==> src/rtl/ccd_emu_pkg.sv <==
// rtl/ccd_emu_pkg.sv - shared types and sizing helpers for the CCD line emulator
// Purpose: FSM state encoding, sample region type, pattern codes and the
//          line-length / pixel-counter-width helpers used by the emulator.
// Ports:   none (package).
package ccd_emu_pkg;

    typedef enum logic [2:0] {
        ST_IDLE   = 3'd0,
        ST_LEAD   = 3'd1,
        ST_ACTIVE = 3'd2,
        ST_TAIL   = 3'd3,
        ST_POST   = 3'd4
    } state_e;

    typedef enum logic {
        REG_DARK   = 1'b0,
        REG_ACTIVE = 1'b1
    } region_e;

    localparam logic [1:0] PAT_RAMP  = 2'd0;
    localparam logic [1:0] PAT_CONST = 2'd1;
    localparam logic [1:0] PAT_CHECK = 2'd2;
    localparam logic [1:0] PAT_LRAMP = 2'd3;

    function automatic int total_pix(input int lead, input int eff, input int tail);
        return lead + eff + tail;
    endfunction

    // Counter must hold indices 0..total-1; never narrower than one bit.
    function automatic int pix_cnt_w(input int total);
        return (total > 1) ? $clog2(total) : 1;
    endfunction

endpackage

==> src/rtl/ccd_pattern_gen.sv <==
// rtl/ccd_pattern_gen.sv - combinational pixel value generator
// Purpose: produces the next sample for the current pixel from its region,
//          the latched pattern code and the line/pixel indices.
// Ports:   region    - dark (dummy) or active pixel
//          pattern   - latched pattern code
//          const_val - latched constant for the constant pattern
//          act_idx   - active pixel index, already truncated to D_WIDTH
//          line_lsb  - completed-line count truncated to D_WIDTH
//          sample    - value to present on data_out
module ccd_pattern_gen
    import ccd_emu_pkg::*;
#(
    parameter int                   D_WIDTH    = 12,
    parameter logic [D_WIDTH-1:0]   DARK_LEVEL = D_WIDTH'('h040)
) (
    input  region_e              region,
    input  logic [1:0]           pattern,
    input  logic [D_WIDTH-1:0]   const_val,
    input  logic [D_WIDTH-1:0]   act_idx,
    input  logic [D_WIDTH-1:0]   line_lsb,
    output logic [D_WIDTH-1:0]   sample
);

    always_comb begin
        sample = DARK_LEVEL;
        if (region == REG_ACTIVE) begin
            case (pattern)
                PAT_RAMP:  sample = act_idx;
                PAT_CONST: sample = const_val;
                // Checker alternates per pixel and inverts on every other line.
                PAT_CHECK: sample = (act_idx[0] ^ line_lsb[0]) ? '1 : '0;
                default:   sample = act_idx + line_lsb;
            endcase
        end
    end

endmodule

==> src/rtl/ccd_line_emulator.sv <==
// rtl/ccd_line_emulator.sv - CCD + ADC line responder for the TCD1209D driver
// Purpose: watches the driver's sh/f1 outputs and answers every f1 rising edge
//          with one deterministic pixel sample, one clock later.
// Ports:   clk, reset (async, active-high)
//          sh, f1              - driver timing inputs, synchronous to clk
//          pattern, const_val  - content selection, latched at sh rise
//          data_out/data_valid - sample and its one-cycle strobe
//          line_start          - pulse on every accepted sh rise
//          line_done           - pulse with the last tail pixel
//          line_cnt            - completed lines, wraps at 2^16
//          err_short           - sh rose while a line was still in progress
//          err_overrun         - f1 rose after line_done and before next sh
module ccd_line_emulator
    import ccd_emu_pkg::*;
#(
    parameter int                   D_WIDTH    = 12,
    parameter int                   LEAD_PIX   = 32,
    parameter int                   EFF_PIX    = 2048,
    parameter int                   TAIL_PIX   = 22,
    parameter logic [D_WIDTH-1:0]   DARK_LEVEL = D_WIDTH'('h040)
) (
    input  logic                 clk,
    input  logic                 reset,
    input  logic                 sh,
    input  logic                 f1,
    input  logic [1:0]           pattern,
    input  logic [D_WIDTH-1:0]   const_val,
    output logic [D_WIDTH-1:0]   data_out,
    output logic                 data_valid,
    output logic                 line_start,
    output logic                 line_done,
    output logic [15:0]          line_cnt,
    output logic                 err_short,
    output logic                 err_overrun
);

    localparam int              TOTAL_PIX = total_pix(LEAD_PIX, EFF_PIX, TAIL_PIX);
    localparam int              PCW       = pix_cnt_w(TOTAL_PIX);
    localparam logic [PCW-1:0]  LAST_K    = PCW'(TOTAL_PIX - 1);

    state_e               state_q, state_d;
    logic [PCW-1:0]       pix_cnt_q, pix_cnt_d;
    logic [1:0]           pat_q, pat_d;
    logic [D_WIDTH-1:0]   const_q, const_d;
    logic [15:0]          line_cnt_q, line_cnt_d;
    logic [D_WIDTH-1:0]   data_out_q, data_out_d;
    logic                 data_valid_q, data_valid_d;
    logic                 line_start_q, line_start_d;
    logic                 line_done_q, line_done_d;
    logic                 err_short_q, err_short_d;
    logic                 err_overrun_q, err_overrun_d;
    logic                 sh_dly_q, sh_dly_d;
    logic                 f1_dly_q, f1_dly_d;

    logic                 sh_rise;
    logic                 f1_rise;
    logic                 in_line;
    logic [PCW-1:0]       pix_inc;
    logic [D_WIDTH-1:0]   act_idx;
    logic [D_WIDTH-1:0]   line_lsb;
    logic [D_WIDTH-1:0]   gen_sample;
    region_e              gen_region;

    // Region owning pixel k. Zero-length lead/tail regions fall through,
    // so the first rise lands directly in the following region's rule.
    function automatic state_e state_for(input logic [PCW-1:0] k);
        if (int'(k) < LEAD_PIX) begin
            return ST_LEAD;
        end else if (int'(k) < LEAD_PIX + EFF_PIX) begin
            return ST_ACTIVE;
        end else begin
            return ST_TAIL;
        end
    endfunction

    assign sh_rise    = sh & ~sh_dly_q;
    assign f1_rise    = f1 & ~f1_dly_q;
    assign in_line    = (state_q == ST_LEAD) || (state_q == ST_ACTIVE) || (state_q == ST_TAIL);
    assign pix_inc    = pix_cnt_q + PCW'(1);
    assign act_idx    = D_WIDTH'(pix_cnt_q) - D_WIDTH'(LEAD_PIX);
    assign line_lsb   = D_WIDTH'(line_cnt_q);
    assign gen_region = (state_q == ST_ACTIVE) ? REG_ACTIVE : REG_DARK;

    ccd_pattern_gen #(
        .D_WIDTH    (D_WIDTH),
        .DARK_LEVEL (DARK_LEVEL)
    ) u_pattern_gen (
        .region    (gen_region),
        .pattern   (pat_q),
        .const_val (const_q),
        .act_idx   (act_idx),
        .line_lsb  (line_lsb),
        .sample    (gen_sample)
    );

    always_comb begin
        state_d       = state_q;
        pix_cnt_d     = pix_cnt_q;
        pat_d         = pat_q;
        const_d       = const_q;
        line_cnt_d    = line_cnt_q;
        data_out_d    = data_out_q;
        data_valid_d  = 1'b0;
        line_start_d  = 1'b0;
        line_done_d   = 1'b0;
        err_short_d   = 1'b0;
        err_overrun_d = 1'b0;
        sh_dly_d      = sh;
        f1_dly_d      = f1;

        // sh has priority: a coincident f1 rise is swallowed.
        if (sh_rise) begin
            pix_cnt_d    = '0;
            line_start_d = 1'b1;
            pat_d        = pattern;
            const_d      = const_val;
            err_short_d  = in_line;
            state_d      = state_for('0);
        end else if (f1_rise) begin
            case (state_q)
                ST_LEAD, ST_ACTIVE, ST_TAIL: begin
                    data_valid_d = 1'b1;
                    data_out_d   = gen_sample;
                    if (pix_cnt_q == LAST_K) begin
                        line_done_d = 1'b1;
                        line_cnt_d  = line_cnt_q + 16'd1;
                        state_d     = ST_POST;
                    end else begin
                        pix_cnt_d = pix_inc;
                        state_d   = state_for(pix_inc);
                    end
                end
                ST_POST: begin
                    data_valid_d  = 1'b1;
                    data_out_d    = DARK_LEVEL;
                    err_overrun_d = 1'b1;
                end
                default: begin
                end
            endcase
        end
    end

    always_ff @(posedge clk or posedge reset) begin
        if (reset) begin
            state_q       <= ST_IDLE;
            pix_cnt_q     <= '0;
            pat_q         <= '0;
            const_q       <= '0;
            line_cnt_q    <= '0;
            data_out_q    <= '0;
            data_valid_q  <= 1'b0;
            line_start_q  <= 1'b0;
            line_done_q   <= 1'b0;
            err_short_q   <= 1'b0;
            err_overrun_q <= 1'b0;
            sh_dly_q      <= 1'b0;
            f1_dly_q      <= 1'b0;
        end else begin
            state_q       <= state_d;
            pix_cnt_q     <= pix_cnt_d;
            pat_q         <= pat_d;
            const_q       <= const_d;
            line_cnt_q    <= line_cnt_d;
            data_out_q    <= data_out_d;
            data_valid_q  <= data_valid_d;
            line_start_q  <= line_start_d;
            line_done_q   <= line_done_d;
            err_short_q   <= err_short_d;
            err_overrun_q <= err_overrun_d;
            sh_dly_q      <= sh_dly_d;
            f1_dly_q      <= f1_dly_d;
        end
    end

    assign data_out    = data_out_q;
    assign data_valid  = data_valid_q;
    assign line_start  = line_start_q;
    assign line_done   = line_done_q;
    assign line_cnt    = line_cnt_q;
    assign err_short   = err_short_q;
    assign err_overrun = err_overrun_q;

endmodule

==> config.mk <==
export PLATFORM = ihp-sg13g2
export DESIGN_NAME = ccd_line_emulator
export DESIGN_NICKNAME = d
export VERILOG_FILES = /design/src/rtl/ccd_emu_pkg.sv /design/src/rtl/ccd_pattern_gen.sv /design/src/rtl/ccd_line_emulator.sv
export SDC_FILE = /design/constraint.sdc
export NUM_CORES = 1
export LEC_CHECK = 0
export BUFFER_PORTS_ARGS = -buffer_cell sg13g2_buf_4
export CORE_MARGIN = 17
export CORE_UTILIZATION = 30
export CTS_CLUSTER_DIAMETER = 80
export DETAILED_ROUTE_END_ITERATION = 10
export PLACE_DENSITY = 0.51
export REMOVE_ABC_BUFFERS = 1
export SLEW_MARGIN = 20
export SYNTH_ARGS = -nofsm -noshare
export SYNTH_HDL_FRONTEND = slang
export SYNTH_HIERARCHICAL = 1
export SYNTH_SLANG_ARGS = --single-unit
==> constraint.sdc <==
create_clock -name clk -period 2.15 [get_ports clk]
set_input_delay 0.43 -clock clk [delete_from_list [all_inputs] [get_ports clk]]
set_output_delay 0.43 -clock clk [all_outputs]
set_load 0.1 [all_outputs]
==> results of run 1 <==
==> power by group <==
part | switching (mW) | internal (mW)
Clock | 0.428 | 1.11
Sequential | 0.0341 | 1.67
Combinational | 0.136 | 0.129
Total | 0.599 | 2.91
==> flip-flops by register name (all words and copies together) (netlist names) <==
name and cells:
data_out 12, line_start 1, err_short 1, const_q 12
line_done 1, sh_dly_q 1, pat_q 2, f1_dly_q 1
pix_cnt_q 12, state_q 3, err_overrun 1, line_cnt 16
data_valid 1
==> per-stage QoR <==
step	util [%]	setup slack, ps
finish	39.0	319
global route	39.0	149
CTS	39.0	286
detailed placement	35.5	299
global placement	35.5	301
floorplan	-	-134
==> kinds of logic (layout without fill, tap and decap cells) <==
logic type / count (synthesis) / in the layout / synth area share [%]
AND/OR/NAND/NOR: 151 / 151 / 21.0
flip-flops: 64 / 64 / 47.5
AO/OA/AOI/OAI: 61 / 61 / 9.34
XOR/XNOR: 48 / 48 / 10.6
buffers and inverters: 43 / 139 / 3.96
multiplexers: 22 / 22 / 7.57
==> metal layers <==
layer | up-vias | wire length [um] | global-route usage (%)
Metal2 | 1362 | 6810 | 13.1
Metal5 | - | 0 | 0
Metal1 | 1597 | - | -
Metal3 | 53 | 6330 | 9.61
Metal4 | 0 | 234 | 0
==> cell type report <==
| class | count | share of cell area [%] |
|---|---|---|
| sequential | 64 | 37.8 |
| inverter | 29 | 1.93 |
| timing repair buffer | 93 | 12.6 |
| clock buffer | 17 | 9.04 |
| multi-input combinational | 282 | 38.6 |
==> critical path, stage by stage, from the launching register on <==
cell and delay (ps):
dfrbpq_1 240, inv_1 160, nand2_1 100, a221oi_1 160, o21ai_1 150, o21ai_1 290, a22oi_1 110, or4_1 180
a221oi_1 190, a22oi_1 110, inv_1 40
==> how the worst min path moves through the flow <==
stage	end	slack, ps	cells after the start
4_1_cts	sh_dly_q	220	1
2_1_floorplan	err_short	290	1
5_1_grt	sh_dly_q	210	1
6_report	sh_dly_q	240	1
3_3_place_gp	line_cnt[15]	280	1
3_5_place_dp	line_cnt[15]	280	1
==> layout by cell type (no fill, tap or decap), types with 10 or more instances in the layout <==
master / synthesis / final
xor2_1: 10 / 10
a22oi_1: 19 / 19
buf_4: 0 / 51
nor3_1: 14 / 14
mux2_1: 17 / 17
nand3_1: 18 / 18
inv_1: 28 / 28
nor2_1: 32 / 32
nand2_1: 18 / 18
a21oi_1: 19 / 19
xnor2_1: 38 / 38
dfrbpq_1: 64 / 64
and2_1: 16 / 16
buf_16: 0 / 16
nand2b_1: 12 / 12
buf_1: 14 / 41
o21ai_1: 16 / 16
==> results.tsv, run 1 <==
stage	metric	value	unit
floorplanning	start_util	31.1	%
floorplanning	die_area	0.0332	sq mm
placed_design	io_buffers	50	
final_layout	nFillCells	1321	
final_layout	seqCellArea	0.00314	sq mm
setup_path	crit_start	pix_cnt_q[5]	
setup_path	worstPathArrival	2010	ps
floorplanning	die_w	182	um
timing	holdWs	236	ps
clock_network	clock_sink_count	64	
setup_path	worst_r2r_path_depth	10	
clock_network	post_cts.repair.setup_buffers	0	
power	leakage	864	nW
setup_path	critical_path_class	reg -> reg	
route	route.detailed.wl_per_inst	27.6	um
synth	yosys.cell_types.count	30	
setup_path	critPathCapture	data_out[11]	
grt	grt_max_degree	17	
clock_network	htree_levels	4	
setup_path	path_max_fanout	7	
synth	synth_seq_cells	64	
final_layout	fin_area	0.00829	sq mm
synth	synth_top_area_share	47.5	%
timing	layout_min_cycle_time	1830	ps
setup_path	endpoint_kind	register	
power	cellPowerDensity	423	mW/mm^2
setup_path	reg2reg_setup_slack	320	ps
route	drt_iter0_markers	102	
placed_design	gp_congestion	0.481	
timing	hold_violations	0	
grt	antenna_found_initial	0	
synth	synth-main-ff-cell	dfrbpq_1	
route	ant_nets	0	
timing	final.period_utilization	85.1	%
status	status	complete, but fails checks	
synth	syn_area	0.00660	sq mm
placed_design	place_inst	468	
clock_network	clkSlewWorstSetupHoldPaths	30	ps
final_layout	diodes	0	
floorplanning	io_pins	51	
placed_design	dp_hpwl	10600	um
worst_hold_path	min-delay-start	sh	
setup_path	required	2330	ps
timing	grt_setup_unrepaired	no	
route	drt_first_pass_iters	5	
synth	synthTopCellsByCount	dfrbpq_1 (64), xnor2_1 (38), nor2_1 (32), inv_1 (28)	
final_layout	final_net_count	505	
timing	worst_slew_pin_slew	419	ps
clock_network	cts_made_buffers	17	
setup_path	worstSetupStartpointType	register	
route	drt-vias-per-instance	6.21	
grt	grt_pass1_wl	21200	um
final_layout	multi_input_area	0.00320	sq mm
floorplanning	rows	38	
clock_network	clock_path_buffers	2	
timing	fin_setup_tns	0	ps
worst_hold_path	hp-class	in -> reg	
timing	finalSetupViolCount	0	
route	vias	3012	
synth	synth.area.top_cells	dfrbpq_1 (48%), xnor2_1 (8.4%), mux2_1 (4.7%), nor2_1 (3.5%), a22oi_1 (3.1%)	
route	drt_wl_total	13400	um
job	cap_violations	0	
final_layout	drive_gt1_share	15.1	%
setup_path	timing.rr.end	data_out[11]	
synth	synth_area_leader_cell	dfrbpq_1	
timing	clock.fmax	0.546	GHz
power	max-vdd-ir-drop	5.24	mV
power	p_total	3.51	mW
clock_network	cts_tree	built	
placed_design	placed_area	0.00754	sq mm
clock_network	clock_latency	300	ps
synth	ys_seq_area_share	47.5	%
grt	grt_usage	5.59	%
clock_network	hold_buffers	0	
setup_path	r2r-start	pix_cnt_q[5]	
grt	grt.overflow.total	0	
grt	grt_pass1_vias	3148	
timing	drv_slew	0	
timing	max-slew-margin-rel	83.3	%
final_layout	areaGrowthSynthToFinish	25.7	%
synth	postSynthCellCount	389	
floorplanning	fp.dieH	182	um
clock_network	root_buffer	buf_8	
floorplanning	nWellTaps	0	
route	drcViolationCount	0	
synth	yosys_warnings	4	
final_layout	layoutNonFillerInstCount	485	
timing	drv_fanout	1	
clock_network	post_cts_resized	0	
status	violations	max-fanout violations	
timing	fin_skew	11.8	ps
synth	avgSynthCellArea	17.0	sq um
floorplanning	core_area	0.0212	sq mm
synth	yosys.cell_count.top_type	dfrbpq_1	
No activity file was read; power rests on OpenSTA's default activity.
==> run 2, diff against run 1 <==
==> constraint.sdc (replaced) <==
create_clock -name clk -period 2.15 [get_ports clk]
set_input_delay 0.3225 -clock clk [delete_from_list [all_inputs] [get_ports clk]]
set_output_delay 0.3225 -clock clk [all_outputs]
set_load 0.1 [all_outputs]
==> run 2 against run 1 <==
Against the previous run: the flow still finishes with violations (max-fanout violations); total power fell by 0.16%; die area did not move; flip-flop and latch count did not move; global-route usage rose by 0.13 points; final cell count did not move; core utilization barely moved; clock skew fell by 0.67 ps; sequential share of layout area barely moved; fmax barely moved; first-iteration DRC count rose by 57%.
==> results.tsv, run 2 (same netlist as run 1, synthesis figures left out) <==
stage	metric	value	unit	change
status	status	complete, but fails checks		
status	violations	max-fanout violations		
clock_network	post_cts_resized	0		unchanged
route	drt_first_pass_iters	4		-1
route	dr_wl_metal3	6210	um	-1.8%
timing	worst_slew_pin_slew	558	ps	+139 ps
final_layout	fin_area	0.00828	sq mm	about the same
placed_design	gp_congestion	0.492		+2.3%
route	ant_nets	0		unchanged
final_layout	areaGrowthSynthToFinish	25.6	%	about the same
route	vias	3017		+0.17%
timing	max-slew-margin-rel	77.8	%	-5.5 points
clock_network	clock_latency	290	ps	about the same
route	wl_metal4	167	um	-29%
timing	final.period_utilization	85.2	%	about the same
placed_design	place_ws	317	ps	+18.5 ps
floorplanning	die_w	182	um	unchanged
grt	grt_max_degree	17		unchanged
power	leakage	863	nW	about the same
worst_hold_path	hp-class	in -> reg		
placed_design	dp_hpwl	10600	um	+0.20%
job	cap_violations	0		unchanged
final_layout	drive_gt1_share	14.8	%	-0.21 points
clock_network	post_cts.repair.setup_buffers	0		unchanged
clock_network	clock_sink_count	64		unchanged
route	top_layer_used	Metal5		
clock_network	cts_tree	built		
clock_network	htree_levels	4		unchanged
grt	grt_pass1_wl	21400	um	+0.92%
final_layout	final_net_count	505		unchanged
route	wl_metal2	6970	um	+2.4%
floorplanning	core_area	0.0212	sq mm	unchanged
timing	drv_fanout	1		unchanged
power	cellPowerDensity	423	mW/mm^2	about the same
floorplanning	start_util	31.1	%	unchanged
clock_network	cts_made_buffers	17		unchanged
setup_path	path_max_fanout	7		unchanged
route	route.detailed.wl_per_inst	27.6	um	about the same
timing	hold_violations	0		unchanged
route	drt_wl_total	13400	um	about the same
placed_design	place_inst	468		unchanged
floorplanning	io_pins	51		unchanged
timing	holdWs	123	ps	-113 ps
final_layout	layout_commonest_cell	dfrbpq_1		
floorplanning	die_area	0.0332	sq mm	unchanged
clock_network	clkSlewWorstSetupHoldPaths	30	ps	about the same
clock_network	clock_path_buffers	2		unchanged
timing	clock.fmax	0.546	GHz	about the same
power	comb_power_share	7.6	%	about the same
setup_path	worstPathArrival	2010	ps	about the same
power	switchingPower	593	uW	-0.96%
timing	fin_skew	11.1	ps	-0.675 ps
grt	grt_pass1_vias	3133		-0.48%
final_layout	layoutNonFillerInstCount	485		unchanged
grt	antenna_found_initial	0		unchanged
timing	finalSetupViolCount	0		unchanged
floorplanning	nWellTaps	0		unchanged
final_layout	final_core_utilization	39.0	%	about the same
power	power_frac_clock	43.8	%	about the same
setup_path	worstSetupStartpointType	register		
placed_design	io_buffers	50		unchanged
setup_path	required	2330	ps	about the same
final_layout	nFillCells	1336		+1.1%
power	swShare	16.9	%	-0.14 points
setup_path	endpoint_kind	register		
power	internal_power	2.91	mW	about the same
route	drcViolationCount	0		unchanged
placed_design	placed_area	0.00753	sq mm	about the same
clock_network	root_buffer	buf_8		
timing	grt_setup_unrepaired	no		
power	sequentialPowerShare	48.6	%	about the same
power	max-vdd-ir-drop	7.30	mV	+39%
final_layout	diodes	0		unchanged
route	drt_iter0_markers	160		+57%
final_layout	final_cell_mix	dfrbpq_1 (64), buf_4 (50), buf_1 (42)		
setup_path	critical_path_class	reg -> reg		
clock_network	hold_buffers	0		unchanged
timing	drv_slew	0		unchanged
timing	layout_min_cycle_time	1830	ps	+1.82 ps
final_layout	largest_reg_flops	16		unchanged
floorplanning	fp.dieH	182	um	unchanged
grt	grt.overflow.total	0		unchanged
floorplanning	rows	38		unchanged
route	drt-vias-per-instance	6.22		+0.17%
timing	layout_setup_ws	318	ps	-1.82 ps
grt	grt_usage	5.73	%	+0.13 points
## run 2: power groups by stage
| stage | clock network, mW | logic [mW] | registers [mW] |
|---|---|---|---|
| after detailed placement | 0 | 0.267 | 1.72 |
| final | 1.53 | 0.265 | 1.70 |
| after CTS | 1.56 | 0.269 | 1.70 |
| after global placement | 0 | 0.264 | 1.72 |
| after floorplan | 0 | 0.152 | 1.74 |
| after global routing | 1.61 | 0.290 | 1.71 |
## run 2: layer usage
| layer | up-vias | GRT usage, % |
|---|---|---|
| Metal5 | - | 0 |
| Metal4 | 2 | 0 |
| Metal3 | 41 | 9.57 |
| Metal2 | 1374 | 13.8 |
| Metal1 | 1600 | - |
## run 2: through the flow
step | power, mW | TNS [ps]
2_1_floorplan | 1.89 | -291
3_3_place_gp | 1.98 | 0
3_5_place_dp | 1.98 | 0
4_1_cts | 3.53 | 0
5_1_grt | 3.61 | 0
6_report | 3.50 | 0
## run 2: final timing paths
| check | startpoint | end | slack, ps | cells past startpoint |
|---|---|---|---|---|
| worst min-delay path | f1 | f1_dly_q | 120 | 1 |
| max in group asynchronous | reset | line_cnt[5] | 1240 | 4 |
| worst min register to register | line_cnt[15] | line_cnt[15] | 280 | 1 |
| worst max register to register | pix_cnt_q[6] | data_out[11] | 320 | 11 |
| min in group asynchronous | reset | const_q[5] | 360 | 2 |
| worst max-delay path | pix_cnt_q[6] | data_out[11] | 320 | 11 |
## run 2: final cells by class
| class | instances | area, sq um | share of cell area [%] |
|---|---|---|---|
| repair buffers | 93 | 1040 | 12.6 |
| clock buffers | 17 | 749 | 9.05 |
| flip-flops and latches | 64 | 3140 | 37.9 |
| inverters | 29 | 160 | 1.93 |
| multi-input cells | 282 | 3200 | 38.6 |
## run 2: worst max-delay path, cell delays in order (launching register included)
cell	delay, ps
dfrbpq_1	240
nor3_1	170
nor2b_1	180
xnor2_1	220
nor2_1	160
nor2b_1	70
and2_1	80
o21ai_1	160
nand4_1	140
a221oi_1	170
a22oi_1	100
inv_1	40
==> run 3, diff against run 2 <==
PLACE_DENSITY = default   (was 0.51)
==> run 3 against run 2 <==
Against the previous run: the run still ends with max-fanout violations unresolved; critical path depth down 2; clock skew down 4.2 ps; final cell count down 0.82%; sequential power about the same; global-route usage about the same; worst setup slack better by 3.3 ps; highest routed layer is now Metal4.
==> results.tsv, run 3 (same netlist as run 1, synthesis figures left out) <==
stage	metric	value	unit	change
worst_hold_path	hp-class	in -> reg		
status	status	complete, but fails checks		
grt	grt.overflow.total	0		unchanged
final_layout	final_cell_mix	dfrbpq_1 (64), buf_4 (50), buf_1 (39)		
setup_path	crit_slowest_cell	o21ai_1		
grt	grt_usage	5.74	%	+0.012 points
power	internal_power	2.90	mW	about the same
setup_path	crit_top_cell	a22oi_1		
final_layout	areaGrowthSynthToFinish	25.1	%	
setup_path	path_buf_inv	1		unchanged
power	sequentialPowerShare	48.6	%	about the same
route	route.detailed.wl_per_inst	27.6	um	+0.17%
grt	grt_max_degree	17		unchanged
setup_path	endpoint_kind	register		
power	max-vdd-ir-drop	8.91	mV	+22%
setup_path	path_depth	9		-2
grt	grt_pass1_wl	21500	um	+0.71%
clock_network	root_buffer	buf_8		
setup_path	path_cells	a22oi_1 > nor3_2 > o21ai_1 > o21ai_1 > a22oi_1 > or4_1 > a221oi_1 > a22oi_1 > inv_1		
final_layout	drive_gt1_share	14.8	%	-0.084 points
timing	drv_slew	0		unchanged
route	drcViolationCount	0		unchanged
worst_hold_path	whs_path_depth	1		unchanged
worst_hold_path	hold_end	sh_dly_q		
timing	grt_setup_unrepaired	no		
final_layout	layout_commonest_cell	dfrbpq_1		
final_layout	largest_reg_flops	16		unchanged
timing	fin_setup_tns	0	ps	unchanged
placed_design	io_buffers	50		unchanged
setup_path	critical_path_class	reg -> reg		
final_layout	final_core_utilization	38.9	%	-0.15 points
clock_network	post_cts.repair.setup_buffers	0		unchanged
timing	worst_slew_pin_slew	565	ps	+7.52 ps
route	drt_iter0_markers	150		-6.3%
route	drt-vias-per-instance	6.37		+2.3%
grt	antenna_found_initial	0		unchanged
worst_hold_path	min-delay-start	sh		
floorplanning	fp.dieH	182	um	unchanged
power	cellPowerDensity	424	mW/mm^2	+0.34%
power	swShare	17.0	%	+0.027 points
setup_path	path_delay_family	compound AO/OA/AOI/OAI gates		
power	comb_power_share	7.6	%	about the same
clock_network	clock_path_buffers	2		unchanged
floorplanning	core_area	0.0212	sq mm	unchanged
status	violations	max-fanout violations		
timing	hold_violations	0		unchanged
clock_network	post_cts_resized	0		unchanged
setup_path	path_max_fanout	8		+1
floorplanning	rows	38		unchanged
final_layout	diodes	0		unchanged
placed_design	gp_congestion	0.484		-1.7%
timing	drv_fanout	1		unchanged
timing	clock.fmax	0.547	GHz	+0.18%
route	vias	3062		+1.5%
route	drt_first_pass_iters	4		unchanged
placed_design	placed_area	0.00750	sq mm	-0.41%
power	power_frac_clock	43.8	%	about the same
timing	final.period_utilization	85.1	%	-0.15 points
setup_path	timing.rr.end	data_out[11]		
power	leakage	869	nW	+0.67%
clock_network	cts_made_buffers	17		unchanged
job	cap_violations	0		unchanged
clock_network	hold_buffers	0		unchanged
route	drt_wl_total	13300	um	-0.66%
setup_path	worstSetupStartpointType	register		
floorplanning	io_pins	51		unchanged
clock_network	cts_tree	built		
clock_network	clock_latency	290	ps	about the same
placed_design	dp_hpwl	10500	um	-0.72%
setup_path	required	2330	ps	about the same
timing	finalSetupViolCount	0		unchanged
setup_path	crit_path_max_incr_delay	300	ps	+60 ps
final_layout	final_net_count	501		-0.79%
floorplanning	start_util	31.1	%	unchanged
floorplanning	nWellTaps	0		unchanged
clock_network	clock_sink_count	64		unchanged
setup_path	worst_r2r_path_depth	9		-2
clock_network	htree_levels	4		unchanged
timing	max-slew-margin-rel	77.5	%	-0.30 points
final_layout	fin_area	0.00825	sq mm	-0.37%
grt	grt_pass1_vias	3178		+1.4%
setup_path	reg2reg_setup_slack	320	ps	about the same
clock_network	clkSlewWorstSetupHoldPaths	30	ps	about the same
timing	fin_skew	6.92	ps	-4.18 ps
timing	layout_min_cycle_time	1830	ps	-3.33 ps
floorplanning	die_w	182	um	unchanged
floorplanning	die_area	0.0332	sq mm	unchanged
power	switchingPower	594	uW	+0.13%
setup_path	r2r-start	line_cnt[0]		
route	ant_nets	0		unchanged
setup_path	worstPathArrival	2010	ps	about the same
power	p_total	3.50	mW	about the same
run 3: cell types whose count changed in the layout (fill, tap and decap cells not counted), sizes merged:
| cell | change |
|---|---|
| buf | -4 |
run 3: worst max-delay path by stage:
stage | startpoint | to
detailed placement | line_cnt[4] | data_out[11]
global placement | line_cnt[0] | data_out[11]
CTS | line_cnt[4] | data_out[11]
global route | line_cnt[4] | data_out[11]
floorplan | sh | data_out[0]
finish | line_cnt[0] | data_out[11]
run 3: per-stage QoR:
step                hold WS (ps)  std cells  worst slack (ps)
global route                88.8        481               136
global placement             273        464               445
finish                       121        481               321
CTS                          108        481               334
floorplan                    289        375             -26.5
detailed placement           276        464               325
run 3: per-layer routing:
| layer | wire [um] | global-route usage [%] | part of all wire, % | vias to the layer above |
|---|---|---|---|---|
| Metal4 | 198 | 0 | 1.5 | 0 |
| Metal3 | 6060 | 9.37 | 46 | 56 |
| Metal2 | 7030 | 14.1 | 53 | 1412 |
| Metal5 | 0 | 0 | 0 | - |
| Metal1 | - | - | - | 1594 |
run 3: power groups by stage:
| stage | logic (mW) | clock network (mW) | registers [mW] |
|---|---|---|---|
| 2_1_floorplan | 0.152 | 0 | 1.74 |
| 3_3_place_gp | 0.262 | 0 | 1.71 |
| 3_5_place_dp | 0.266 | 0 | 1.71 |
| 4_1_cts | 0.267 | 1.55 | 1.70 |
| 5_1_grt | 0.293 | 1.61 | 1.71 |
| 6_report | 0.268 | 1.53 | 1.70 |
run 3: layout make-up:
class                      instances  area (sq um)
clock buffer                      17           749
fill                            1309         13000
timing repair buffer              89          1010
sequential                        64          3140
multi-input combinational        282          3200
inverter                          29           160
